[src/rtl/aes_ctr_pkg.sv]
// Shared types and helpers for the AES-256 CTR streaming engine.
package aes_ctr_pkg;

   localparam int BLK_BYTES = 16;

   typedef logic [127:0] block_t;
   typedef logic [255:0] key_t;

   typedef enum logic [1:0] {
      IDLE = 2'd0,
      RUN  = 2'd1,
      FIN  = 2'd2
   } state_e;

   // Keep bytes 0..n-1 (byte 0 is the MSB); n = 0 keeps all 16.
   function automatic block_t byte_mask(input logic [3:0] n);
      block_t m;
      m = '1;
      for (int i = 0; i < BLK_BYTES; i++) begin
         if (n != 4'd0 && i >= int'(n)) m[127-8*i -: 8] = 8'h00;
      end
      return m;
   endfunction

endpackage

[src/rtl/aes_ctr_stream_if.sv]
// Plaintext-in / ciphertext-out valid/ready streams of aes_ctr_stream.
interface aes_ctr_stream_if;
   import aes_ctr_pkg::*;

   logic   in_valid;
   logic   in_ready;
   block_t in_data;
   logic   out_valid;
   logic   out_ready;
   block_t out_data;
   logic   out_last;

   modport master (
      output in_valid, in_data, out_ready,
      input  in_ready, out_valid, out_data, out_last
   );

   modport slave (
      input  in_valid, in_data, out_ready,
      output in_ready, out_valid, out_data, out_last
   );

endinterface

[src/rtl/aes_ctr_ks_fifo.sv]
// Keystream prefetch FIFO: synchronous, DEPTH entries of one block each.
module aes_ctr_ks_fifo
   import aes_ctr_pkg::*;
#(
   parameter int DEPTH = 2,
   parameter int CW    = $clog2(DEPTH + 1)
) (
   input  logic          clk,
   input  logic          rst,
   input  logic          push,
   input  logic          pop,
   input  block_t        din,
   output block_t        dout,
   output logic          full,
   output logic          empty,
   output logic [CW-1:0] count
);

   localparam int PW = (DEPTH > 1) ? $clog2(DEPTH) : 1;

   block_t        mem_q [DEPTH];
   logic [PW-1:0] wr_q;
   logic [PW-1:0] rd_q;
   logic [CW-1:0] cnt_q;

   function automatic logic [PW-1:0] inc(input logic [PW-1:0] p);
      return (p == PW'(DEPTH - 1)) ? '0 : p + 1'b1;
   endfunction

   always_ff @(posedge clk) begin
      if (push) mem_q[wr_q] <= din;
   end

   always_ff @(posedge clk) begin
      if (rst) begin
         wr_q  <= '0;
         rd_q  <= '0;
         cnt_q <= '0;
      end else begin
         if (push) wr_q <= inc(wr_q);
         if (pop)  rd_q <= inc(rd_q);
         if (push && !pop)      cnt_q <= cnt_q + 1'b1;
         else if (pop && !push) cnt_q <= cnt_q - 1'b1;
      end
   end

   assign dout  = mem_q[rd_q];
   assign full  = (cnt_q == CW'(DEPTH));
   assign empty = (cnt_q == '0);
   assign count = cnt_q;

endmodule

[src/rtl/aes_ctr_stream.sv]
// AES-256 CTR streaming engine driving an external block core.
// Optional AES_CTR_WRAP_ERR_EN: flag and stop on counter wrap via err.
module aes_ctr_stream
   import aes_ctr_pkg::*;
#(
   parameter int MAX_BLOCKS = 64,
   parameter int CTR_WIDTH  = 32,
   parameter int KS_DEPTH   = 2,
   parameter int LEN_W      = $clog2(MAX_BLOCKS + 1)
) (
   input  logic             clk,
   input  logic             rst,
   input  logic             start,
   input  key_t             key,
   input  block_t           iv,
   input  logic [LEN_W-1:0] len_blocks,
   input  logic [3:0]       last_bytes,
   aes_ctr_stream_if.slave  s,
   output logic             busy,
   output logic             done,
   output logic             core_start,
   output block_t           core_blk,
   output key_t             core_key,
   input  logic             core_done,
   input  block_t           core_ct
`ifdef AES_CTR_WRAP_ERR_EN
   ,
   output logic             err
`endif
);

   localparam int CW = $clog2(KS_DEPTH + 1);

   state_e           state_q, state_d;
   key_t             key_q;
   block_t           iv_q;
   logic [LEN_W-1:0] len_q;
   logic [3:0]       lb_q;
   logic [LEN_W-1:0] iss_q;
   logic [LEN_W-1:0] con_q;
   logic             pend_q;
   logic             ov_q;
   logic             ol_q;
   block_t           od_q;
   logic             done_q;
   logic             cs_q;
   block_t           blk_q;

   block_t           ctr_blk;
   block_t           ks_head;
   logic             fifo_full;
   logic             fifo_empty;
   logic [CW-1:0]    fifo_cnt;
   logic             can_issue;
   logic             issue;
   logic             halt;
   logic             in_ready;
   logic             fire;
   logic             is_last;
   logic             drained;
   logic             push;

   always_comb begin
      ctr_blk = iv_q;
      ctr_blk[CTR_WIDTH-1:0] = iv_q[CTR_WIDTH-1:0] + CTR_WIDTH'(iss_q);
   end

   assign can_issue = (state_q == RUN) && !pend_q && !halt &&
                      (iss_q < len_q) &&
                      (int'(fifo_cnt) + int'(pend_q) < KS_DEPTH);

`ifdef AES_CTR_WRAP_ERR_EN
   logic err_q;
   logic wrap;
   logic set_err;

   // A wrapped low word would reuse a counter block already consumed.
   assign wrap    = (iss_q != '0) && (ctr_blk[CTR_WIDTH-1:0] == '0);
   assign issue   = can_issue && !wrap;
   assign set_err = can_issue && wrap;
   assign halt    = err_q;
   assign err     = err_q;

   always_ff @(posedge clk) begin
      if (rst)                          err_q <= 1'b0;
      else if (state_q == IDLE && start) err_q <= 1'b0;
      else if (set_err)                 err_q <= 1'b1;
   end
`else
   assign issue = can_issue;
   assign halt  = 1'b0;
`endif

   assign in_ready = (state_q == RUN) && !fifo_empty &&
                     (con_q < len_q) && (!ov_q || s.out_ready);
   assign fire     = s.in_valid && in_ready;
   assign is_last  = (con_q == len_q - LEN_W'(1));
   assign push     = core_done && (state_q == RUN) && !fifo_full;
   assign drained  = !ov_q && ((con_q == len_q) ||
                     (halt && !pend_q && fifo_empty));

   aes_ctr_ks_fifo #(.DEPTH(KS_DEPTH), .CW(CW)) u_fifo (
      .clk   (clk),
      .rst   (rst),
      .push  (push),
      .pop   (fire),
      .din   (core_ct),
      .dout  (ks_head),
      .full  (fifo_full),
      .empty (fifo_empty),
      .count (fifo_cnt)
   );

   always_comb begin
      state_d = state_q;
      unique case (state_q)
         IDLE:    if (start) state_d = (len_blocks == '0) ? FIN : RUN;
         RUN:     if (drained) state_d = FIN;
         FIN:     state_d = IDLE;
         default: state_d = IDLE;
      endcase
   end

   always_ff @(posedge clk) begin
      if (rst) begin
         state_q <= IDLE;
         key_q   <= '0;
         iv_q    <= '0;
         len_q   <= '0;
         lb_q    <= '0;
         iss_q   <= '0;
         con_q   <= '0;
         pend_q  <= 1'b0;
         ov_q    <= 1'b0;
         ol_q    <= 1'b0;
         od_q    <= '0;
         done_q  <= 1'b0;
         cs_q    <= 1'b0;
         blk_q   <= '0;
      end else begin
         state_q <= state_d;
         done_q  <= (state_q == FIN);
         cs_q    <= issue;
         if (state_q == IDLE && start) begin
            key_q  <= key;
            iv_q   <= iv;
            len_q  <= len_blocks;
            lb_q   <= last_bytes;
            iss_q  <= '0;
            con_q  <= '0;
            pend_q <= 1'b0;
         end
         if (issue) begin
            blk_q  <= ctr_blk;
            iss_q  <= iss_q + LEN_W'(1);
            pend_q <= 1'b1;
         end else if (core_done) begin
            pend_q <= 1'b0;
         end
         if (fire) begin
            od_q  <= (s.in_data ^ ks_head) &
                     (is_last ? byte_mask(lb_q) : '1);
            ol_q  <= is_last;
            ov_q  <= 1'b1;
            con_q <= con_q + LEN_W'(1);
         end else if (ov_q && s.out_ready) begin
            ov_q <= 1'b0;
            ol_q <= 1'b0;
         end
      end
   end

   assign s.in_ready  = in_ready;
   assign s.out_valid = ov_q;
   assign s.out_data  = od_q;
   assign s.out_last  = ol_q;
   assign busy        = (state_q != IDLE);
   assign done        = done_q;
   assign core_start  = cs_q;
   assign core_blk    = blk_q;
   assign core_key    = key_q;

endmodule

[src/flat_wrapper.sv]
// flat-port wrapper written by rule: the top's interface ports become plain ports
module aes_ctr_stream_flat import aes_ctr_pkg::*;
#(
   parameter int MAX_BLOCKS = 64,
   parameter int CTR_WIDTH  = 32,
   parameter int KS_DEPTH   = 2,
   parameter int LEN_W      = $clog2(MAX_BLOCKS + 1)
)
  (clk, rst, start, key, iv, len_blocks, last_bytes, busy, done, core_start, core_blk, core_key, core_done, core_ct, s_in_valid, s_in_data, s_out_ready, s_in_ready, s_out_valid, s_out_data, s_out_last);
  aes_ctr_stream_if s_i ();
  input  logic clk;
  input  logic rst;
  input  logic start;
  input  key_t key;
  input  block_t iv;
  input  logic [LEN_W-1:0] len_blocks;
  input  logic [3:0] last_bytes;
  output logic busy;
  output logic done;
  output logic core_start;
  output block_t core_blk;
  output key_t core_key;
  input  logic core_done;
  input  block_t core_ct;
  input wire logic [$bits(s_i.in_valid)-1:0] s_in_valid;
  input wire logic [$bits(s_i.in_data)-1:0] s_in_data;
  input wire logic [$bits(s_i.out_ready)-1:0] s_out_ready;
  output wire logic [$bits(s_i.in_ready)-1:0] s_in_ready;
  output wire logic [$bits(s_i.out_valid)-1:0] s_out_valid;
  output wire logic [$bits(s_i.out_data)-1:0] s_out_data;
  output wire logic [$bits(s_i.out_last)-1:0] s_out_last;
  assign s_i.in_valid = s_in_valid;
  assign s_i.in_data = s_in_data;
  assign s_i.out_ready = s_out_ready;
  assign s_in_ready = s_i.in_ready;
  assign s_out_valid = s_i.out_valid;
  assign s_out_data = s_i.out_data;
  assign s_out_last = s_i.out_last;
  aes_ctr_stream #(.MAX_BLOCKS(MAX_BLOCKS), .CTR_WIDTH(CTR_WIDTH), .KS_DEPTH(KS_DEPTH), .LEN_W(LEN_W)) u_core (.clk(clk), .rst(rst), .start(start), .key(key), .iv(iv), .len_blocks(len_blocks), .last_bytes(last_bytes), .s(s_i), .busy(busy), .done(done), .core_start(core_start), .core_blk(core_blk), .core_key(core_key), .core_done(core_done), .core_ct(core_ct));
endmodule
[config.mk]
export PLATFORM = ihp-sg13g2
export DESIGN_NAME = aes_ctr_stream_flat
export DESIGN_NICKNAME = d
export VERILOG_FILES = /design/src/rtl/aes_ctr_pkg.sv /design/src/rtl/aes_ctr_stream_if.sv /design/src/rtl/aes_ctr_ks_fifo.sv /design/src/rtl/aes_ctr_stream.sv /design/src/flat_wrapper.sv
export SDC_FILE = /design/constraint.sdc
export NUM_CORES = 2
export LEC_CHECK = 0
export BUFFER_PORTS_ARGS = -buffer_cell sg13g2_buf_2
export CAP_MARGIN = 20
export CORE_MARGIN = 30
export CORE_UTILIZATION = 58
export CTS_CLUSTER_DIAMETER = 100
export CTS_CLUSTER_SIZE = 6
export DETAILED_ROUTE_END_ITERATION = 8
export GPL_TIMING_DRIVEN = 0
export PLACE_DENSITY = 0.88
export SYNTH_ARGS = -nofsm -noshare
export SYNTH_HDL_FRONTEND = slang
export SYNTH_SLANG_ARGS = --single-unit
[constraint.sdc]
create_clock -name clk -period 3.2 [get_ports clk]
set_input_delay 0.64 -clock clk [delete_from_list [all_inputs] [get_ports clk]]
set_output_delay 0.64 -clock clk [all_outputs]
set_load 0.03 [all_outputs]
# --- After elaboration in Yosys (flattened, before gate mapping) ---
# Memory sizes are Yosys's and may differ from the RTL's. A register that Yosys moved wholly into a read port is not among the register bits.
# Index checks and enable logic that the tools add are counted.
# Widths: inputs -> output; s select.
word_totals:
  reg_bits: 676
  mem_count: 1
  out_inout_bits: 518
  wordCells: 171
  in_bits: 657
  ramBits: 256
op_classes:
  n_lt_le_gt_ge: 18
  n_reduce_logical: 47
  n_mux: 70
  eq_ne: 7
  n_addsub: 9
  bitwise_logic: 2
mem_list:
  columns: ["memory", "words", "width", "rd", "rd_ports_with_merged_regs", "wr", "line", "rtl"]
  rows:
  - ["u_core.u_fifo.mem_q", 2, 128, 1, 1, 1, "aes_ctr_ks_fifo.sv:21", "block_t mem_q [DEPTH];"]
op_table:
  columns: ["operator", "count"]
  rows:
  - ["$mux 8", 48]
  - ["$and 128x128->128", 1]
  - ["$mux 128", 1]
  - ["$xor 128x128->128", 1]
  - ["$add 32x7->32", 1]
  - ["$lt 32x3->1 const B", 1]
  - ["$logic_and 1x1->1", 29]
  - ["$ge 4x4->1 const A", 7]
  - ["$mux 7", 3]
  - ["$ge 3x4->1 const A", 4]
  - ["$add 7x1->7 const B", 2]
  - ["$eq 7x7->1", 2]
  - ["$lt 7x7->1", 2]
  - ["$mux 1", 12]
  - ["$mux 2", 5]
  - ["$reduce_bool 2->1", 5]
  - ["$ge 1x4->1 const A", 2]
  - ["$ge 2x4->1 const A", 2]
  - ["$logic_not 7->1", 1]
  - ["$sub 7x1->7 const B", 1]
  - ["$logic_not 1->1", 6]
  - ["$eq 2x2->1 const B", 2]
  - ["$logic_not 2->1", 2]
  - ["$pmux 2 s2", 1]
  - ["11 further kinds", 12]

# --- Depth between registers and ports, before layout ---
logic_depth:
  ltp_word: 10
  mapped_depth: 11
  ltp_nobuf: 7

# --- Hierarchy ---
# From an unflattened synthesis, not the netlist that was laid out.
unflattened:
  hier_cells: 4116
  hier_area_um2: 78432.7
by_module_without_submodules:
  columns: ["module", "cells_per_inst", "seq_area_each_um2", "area_each_um2", "instances"]
  rows:
  - ["aes_ctr_stream", 3406, 32920.5, 57494.5, 1]
  - ["aes_ctr_ks_fifo", 710, 12786.1, 20938.1, 1]

# --- Least setup slack after synthesis ---
# No wires, ideal clock.
synth_timing:
  kind: "input -> output"
  startpoint: "in s_out_ready"
  endpoint: "out s_in_ready"
  arrival_ns: 1.128
  slack_ns: 1.432
  stages: 4
  t_required_ns: 2.560
  n_path_buf: 1
  path_cell_list: "nand2b_1 > nand4_1 > buf_1 > nor2_1"
synth_via:
  elab_chain_cells: 2
synth_rtl:
  columns: ["item", "line", "rtl"]
  rows:
  - ["start: declaration", "flat_wrapper.sv:27", "input wire logic [$bits(s_i.out_ready)-1:0] s_out_ready;"]
  - ["$logic_or 1x1->1", "aes_ctr_stream.sv:95", "(con_q < len_q) && (!ov_q || s.out_ready);"]
  - ["$logic_and 1x1->1", "aes_ctr_stream.sv:95", null]
  - ["end: declaration", "flat_wrapper.sv:28", "output wire logic [$bits(s_i.in_ready)-1:0] s_in_ready;"]
# No other way between the ends.

# --- Final worst setup path ---
layout_timing:
  startpoint: "reg u_core.len_q[1]"
  endpoint: "reg u_core.od_q[106] (netlist: u_core.s.out_data[106])"
layout_via:
  elab_chain_cells: 4
  word_cells_on_any_way: 8
  classes_between: "add/sub: 1; order compare: 1; eq/ne: 1; mux: 1; bitwise: 1; reduce/logical: 3"
layout_rtl:
  columns: ["item", "line", "rtl"]
  rows:
  - ["start: declaration", "aes_ctr_stream.sv:37", "logic [LEN_W-1:0] len_q;"]
  - ["start signal: assignment", "aes_ctr_stream.sv:147", "len_q <= len_blocks;"]
  - ["$sub 7x1->7 / $lt 7x7->1 (equally long branches)", "aes_ctr_stream.sv:97, aes_ctr_stream.sv:95", null]
  - ["$eq 7x7->1 / $logic_and 1x1->1 (equally long branches)", "aes_ctr_stream.sv:97, aes_ctr_stream.sv:94", null]
  - ["$mux 128 / $logic_and 1x1->1 (equally long branches)", "aes_ctr_stream.sv:162, aes_ctr_stream.sv:95", null]
  - ["$and 128x128->128 / $logic_and 1x1->1 (equally long branches)", "aes_ctr_stream.sv:161, aes_ctr_stream.sv:96", null]
  - ["end signal: assignment", "aes_ctr_stream.sv:161", "od_q <= (s.in_data ^ ks_head) &"]
  - ["end: declaration", "aes_ctr_stream.sv:44", "block_t od_q;"]
# Parallel ways exist; a longest one is shown, timed or not.
# A chain may end at the register's enable or synchronous reset.

==> results.py <==
metrics = {
    "placement": {
        "post_dp_cell_area_um2": 95000,
        "dp_hpwl_mm": 208,
        "place.gp.congestion": 0.728,
        "port_buffers": 1173,
    },
    "routing": {
        "via_per_inst": 6.39,
        "firstDrtPassIters": 5,
        "drtIter0Drc": 4335,
        "wl_metal3_mm": 121,
        "wl_metal4_mm": 32.7,
        "ant_nets": 0,
        "vias": 41800,
        "drcViolationCount": 0,
        "wl_mm": 281,
        "wl_per_cell_um": 43.0,
        "metal2_length_mm": 124,
    },
    "sta": {
        "maxSlewHeadroom_pct": 75.8,
        "hold_viol": 0,
        "drv_slew": 0,
        "rsz0062_at_grt": "false",
        "drv_fanout": 1,
        "clock.fmax_mhz": 357,
        "skew_ps": 15.0,
        "setup_tns_ps": 0,
        "fin_crit_ps": 2800,
        "tightest_slew_ps": 606,
        "finalSetupViolCount": 0,
        "min_period_over_period_pct": 87.5,
        "holdWs_ps": 283,
    },
    "worst_setup_path": {
        "rrSetupSlack_ps": 400,
        "max_stage_delay_ps": 380,
        "end_kind": "flop",
        "cp_max_fo": 8,
        "worstSetupPathType": "reg -> reg",
        "path_buf_inv": 8,
        "crit_path_cell_trace": "buf_16 > buf_1 > nand2b_1 > a21oi_1 > o21ai_1 > a21o_1 > nand3_1 > buf_4 > buf_1 > buf_8 > buf_1 > buf_1 > buf_1 > nand3_1 > o21ai_1",
        "critPathLaunchType": "flop",
        "required_ps": 3450,
        "cpMaxStageDelayCell": "buf_1",
        "worstPathArrival_ps": 3050,
        "path_common_cell": "buf_1",
        "critPathTopFamily": "buffers and inverters",
    },
    "global_routing": {
        "grt_pass1_wl_mm": 371,
        "globalRoute.totalOverflow": 0,
        "grt_max_degree": 17,
        "grt_usage_pct": 19.3,
        "antenna_found_initial": 10,
        "grt_pass1_vias": 39300,
    },
    "final_layout": {
        "multiInputGateArea_um2": 26900,
        "final_layout_size_suffix_gt1_share_pct": 23.2,
        "mostFrequentLayoutCells": "buf_2, nand2_1, dfrbpq_1, tiehi, a21oi_1",
        "synthToLayoutAreaGrowth_pct": 38.1,
        "ff_latch_area_um2": 45700,
        "finalInstanceArea_um2": 105000,
        "fillCellCount": 4256,
        "final_nets": 7182,
        "final_common_cell": "buf_2",
    },
    "pwr": {
        "power_density_nw_per_um2": 346,
        "ir_worst_vdd_v": 0.0138,
        "p_sw_mw": 7.11,
        "internal_power_mw": 29.1,
        "comb_power_share_pct": 11.1,
        "power.total_mw": 36.2,
        "swShare_pct": 19.6,
        "clkPwrFrac_pct": 38.0,
        "leakagePower_nw": 2530,
        "p_seq_share_pct": 50.9,
    },
    "floorplanning": {
        "row_count": 95,
        "die_h_um": 421,
        "core_area_um2": 130000,
        "initial_core_util_pct": 58.4,
        "n_tap_cell": 0,
        "ioPinCount": 1175,
        "die_w_um": 421,
        "dieArea_um2": 177000,
    },
    "clocking": {
        "cts.path.max_buffers": 4,
        "cts_tree": "done",
        "cts_setup_buffers": 0,
        "clkSinkCount": 933,
        "cts_resized": 0,
        "clock_latency_ps": 410,
        "cts_buffers": 205,
        "cts_hold_buf": 0,
        "clk_pin_slew_ps": 20,
        "h-tree-depth": 5,
        "cts_root_buf": "buf_16",
    },
    "synth": {
        "ys.flop_type": "dfrbpq_1",
        "synth_cells": 3947,
        "synth_area_per_cell_um2": 19.2,
        "ys.warnings.count": 1,
        "ys_ff_latch": 933,
        "netlist_area_um2": 75700,
        "yosysSeqAreaShare_pct": 60.4,
        "ys_types": 39,
    },
    "run_status": {
        "status": "complete, but fails checks",
        "violations": "fanout limit",
    },
    "job": {
        "drv_cap": 0,
    },
    "worst_hold_path": {
        "hold_class": "reg -> reg",
    },
}
## worst register-to-register path, stage delays in order (launching register included)
cell and delay, ps:
dfrbpq_1 200, buf_16 90, buf_1 160, nand2b_1 120, a21oi_1 80, o21ai_1 100, a21o_1 140, nand3_1 50
buf_4 110, buf_1 380, buf_8 190, buf_1 270, buf_1 230, buf_1 280, nand3_1 160, o21ai_1 90
## flip-flops by register name, summed over array words and instances (netlist names), 4 cells and up, named ones only
name / count
u_core.core_key: 256
u_core.lb_q: 4
u_core.s.out_data: 128
u_core.len_q: 7
u_core.iss_q: 7
u_core.u_fifo.mem_q: 256
u_core.iv_q: 128
u_core.core_blk: 128
u_core.con_q: 7
## cell type report
| cell class | instances | area share, % |
|---|---|---|
| tie cells | 933 | 6.48 |
| flip-flops and latches | 933 | 43.7 |
| clock inverters | 2 | 0.0122 |
| inverters | 21 | 0.109 |
| clock buffers | 209 | 9.07 |
| plain buffers | 332 | 2.84 |
| diodes | 3 | 0.0156 |
| multi-input cells | 2660 | 25.7 |
| repair buffers | 1439 | 12.0 |
## power by group through the flow
| stage | registers (mW) | logic, mW | clock network [mW] |
|---|---|---|---|
| after floorplan | 18.5 | 2.15 | 0 |
| after global placement | 18.4 | 3.49 | 0 |
| after detailed placement | 18.5 | 3.74 | 0 |
| after CTS | 18.4 | 3.88 | 13.6 |
| after global routing | 18.5 | 4.26 | 14.1 |
| final | 18.4 | 4.02 | 13.8 |
## cells by family (layout without fill, tap and decap cells)
family / Yosys count / count (layout) / synth area share (%)
compound gates: 757 / 757 / 9.15
buf+inv: 353 / 2003 / 4.07
other cells: 1 / 936 / 0.00959
simple gates: 1342 / 1342 / 13.8
mux: 387 / 387 / 9.29
flops: 933 / 933 / 60.4
xor+xnor: 174 / 174 / 3.34
## per-stage QoR
step           setup WS, ps  utilization [%]  instances
2_1_floorplan          1430                -       4879
3_3_place_gp            570             71.8       6052
3_5_place_dp            259             73.3       6317
4_1_cts                 391             80.6       6528
5_1_grt                 195             80.6       6531
6_report                399             80.6       6532
## layer usage
layer | global-route usage, % | share of wire (%)
Metal5 | 0.521 | 1.1
Metal4 | 4.04 | 12
Metal3 | 30.2 | 43
Metal2 | 43.9 | 44
## cells in the mapped netlist, types with 7 or more instances
library cell	count	area (um^2)
o21ai_1	186	1690
buf_8	9	212
nand3_1	142	1290
nand2_1	1042	7560
and3_1	10	127
nor2_1	41	298
buf_2	83	753
xnor2_1	131	1900
mux2_1	383	6950
nand4_1	22	240
nor2b_1	15	136
a21oi_1	552	5010
nor3_1	17	154
buf_4	19	276
dfrbpq_1	933	45700
buf_1	217	1570
xor2_1	43	624
nand2b_1	15	136
a22oi_1	9	97.6
a21o_1	7	88.9
inv_1	21	114
and2_1	12	109
## final timing paths
path | start | endpoint | cells past startpoint
worst min-delay path | u_core.core_blk[26]$_SDFFE_PP0P_ | u_core.core_blk[26]$_SDFFE_PP0P_ | 2
worst max register to register | u_core.len_q[1]$_SDFFE_PP0P_ | u_core.s.out_data[106]$_SDFFE_PP0P_ | 15
worst min register to register | u_core.core_blk[26]$_SDFFE_PP0P_ | u_core.core_blk[26]$_SDFFE_PP0P_ | 2
worst max-delay path | u_core.len_q[1]$_SDFFE_PP0P_ | u_core.s.out_data[106]$_SDFFE_PP0P_ | 15
Note: power is estimated with default switching activity, not from simulation.
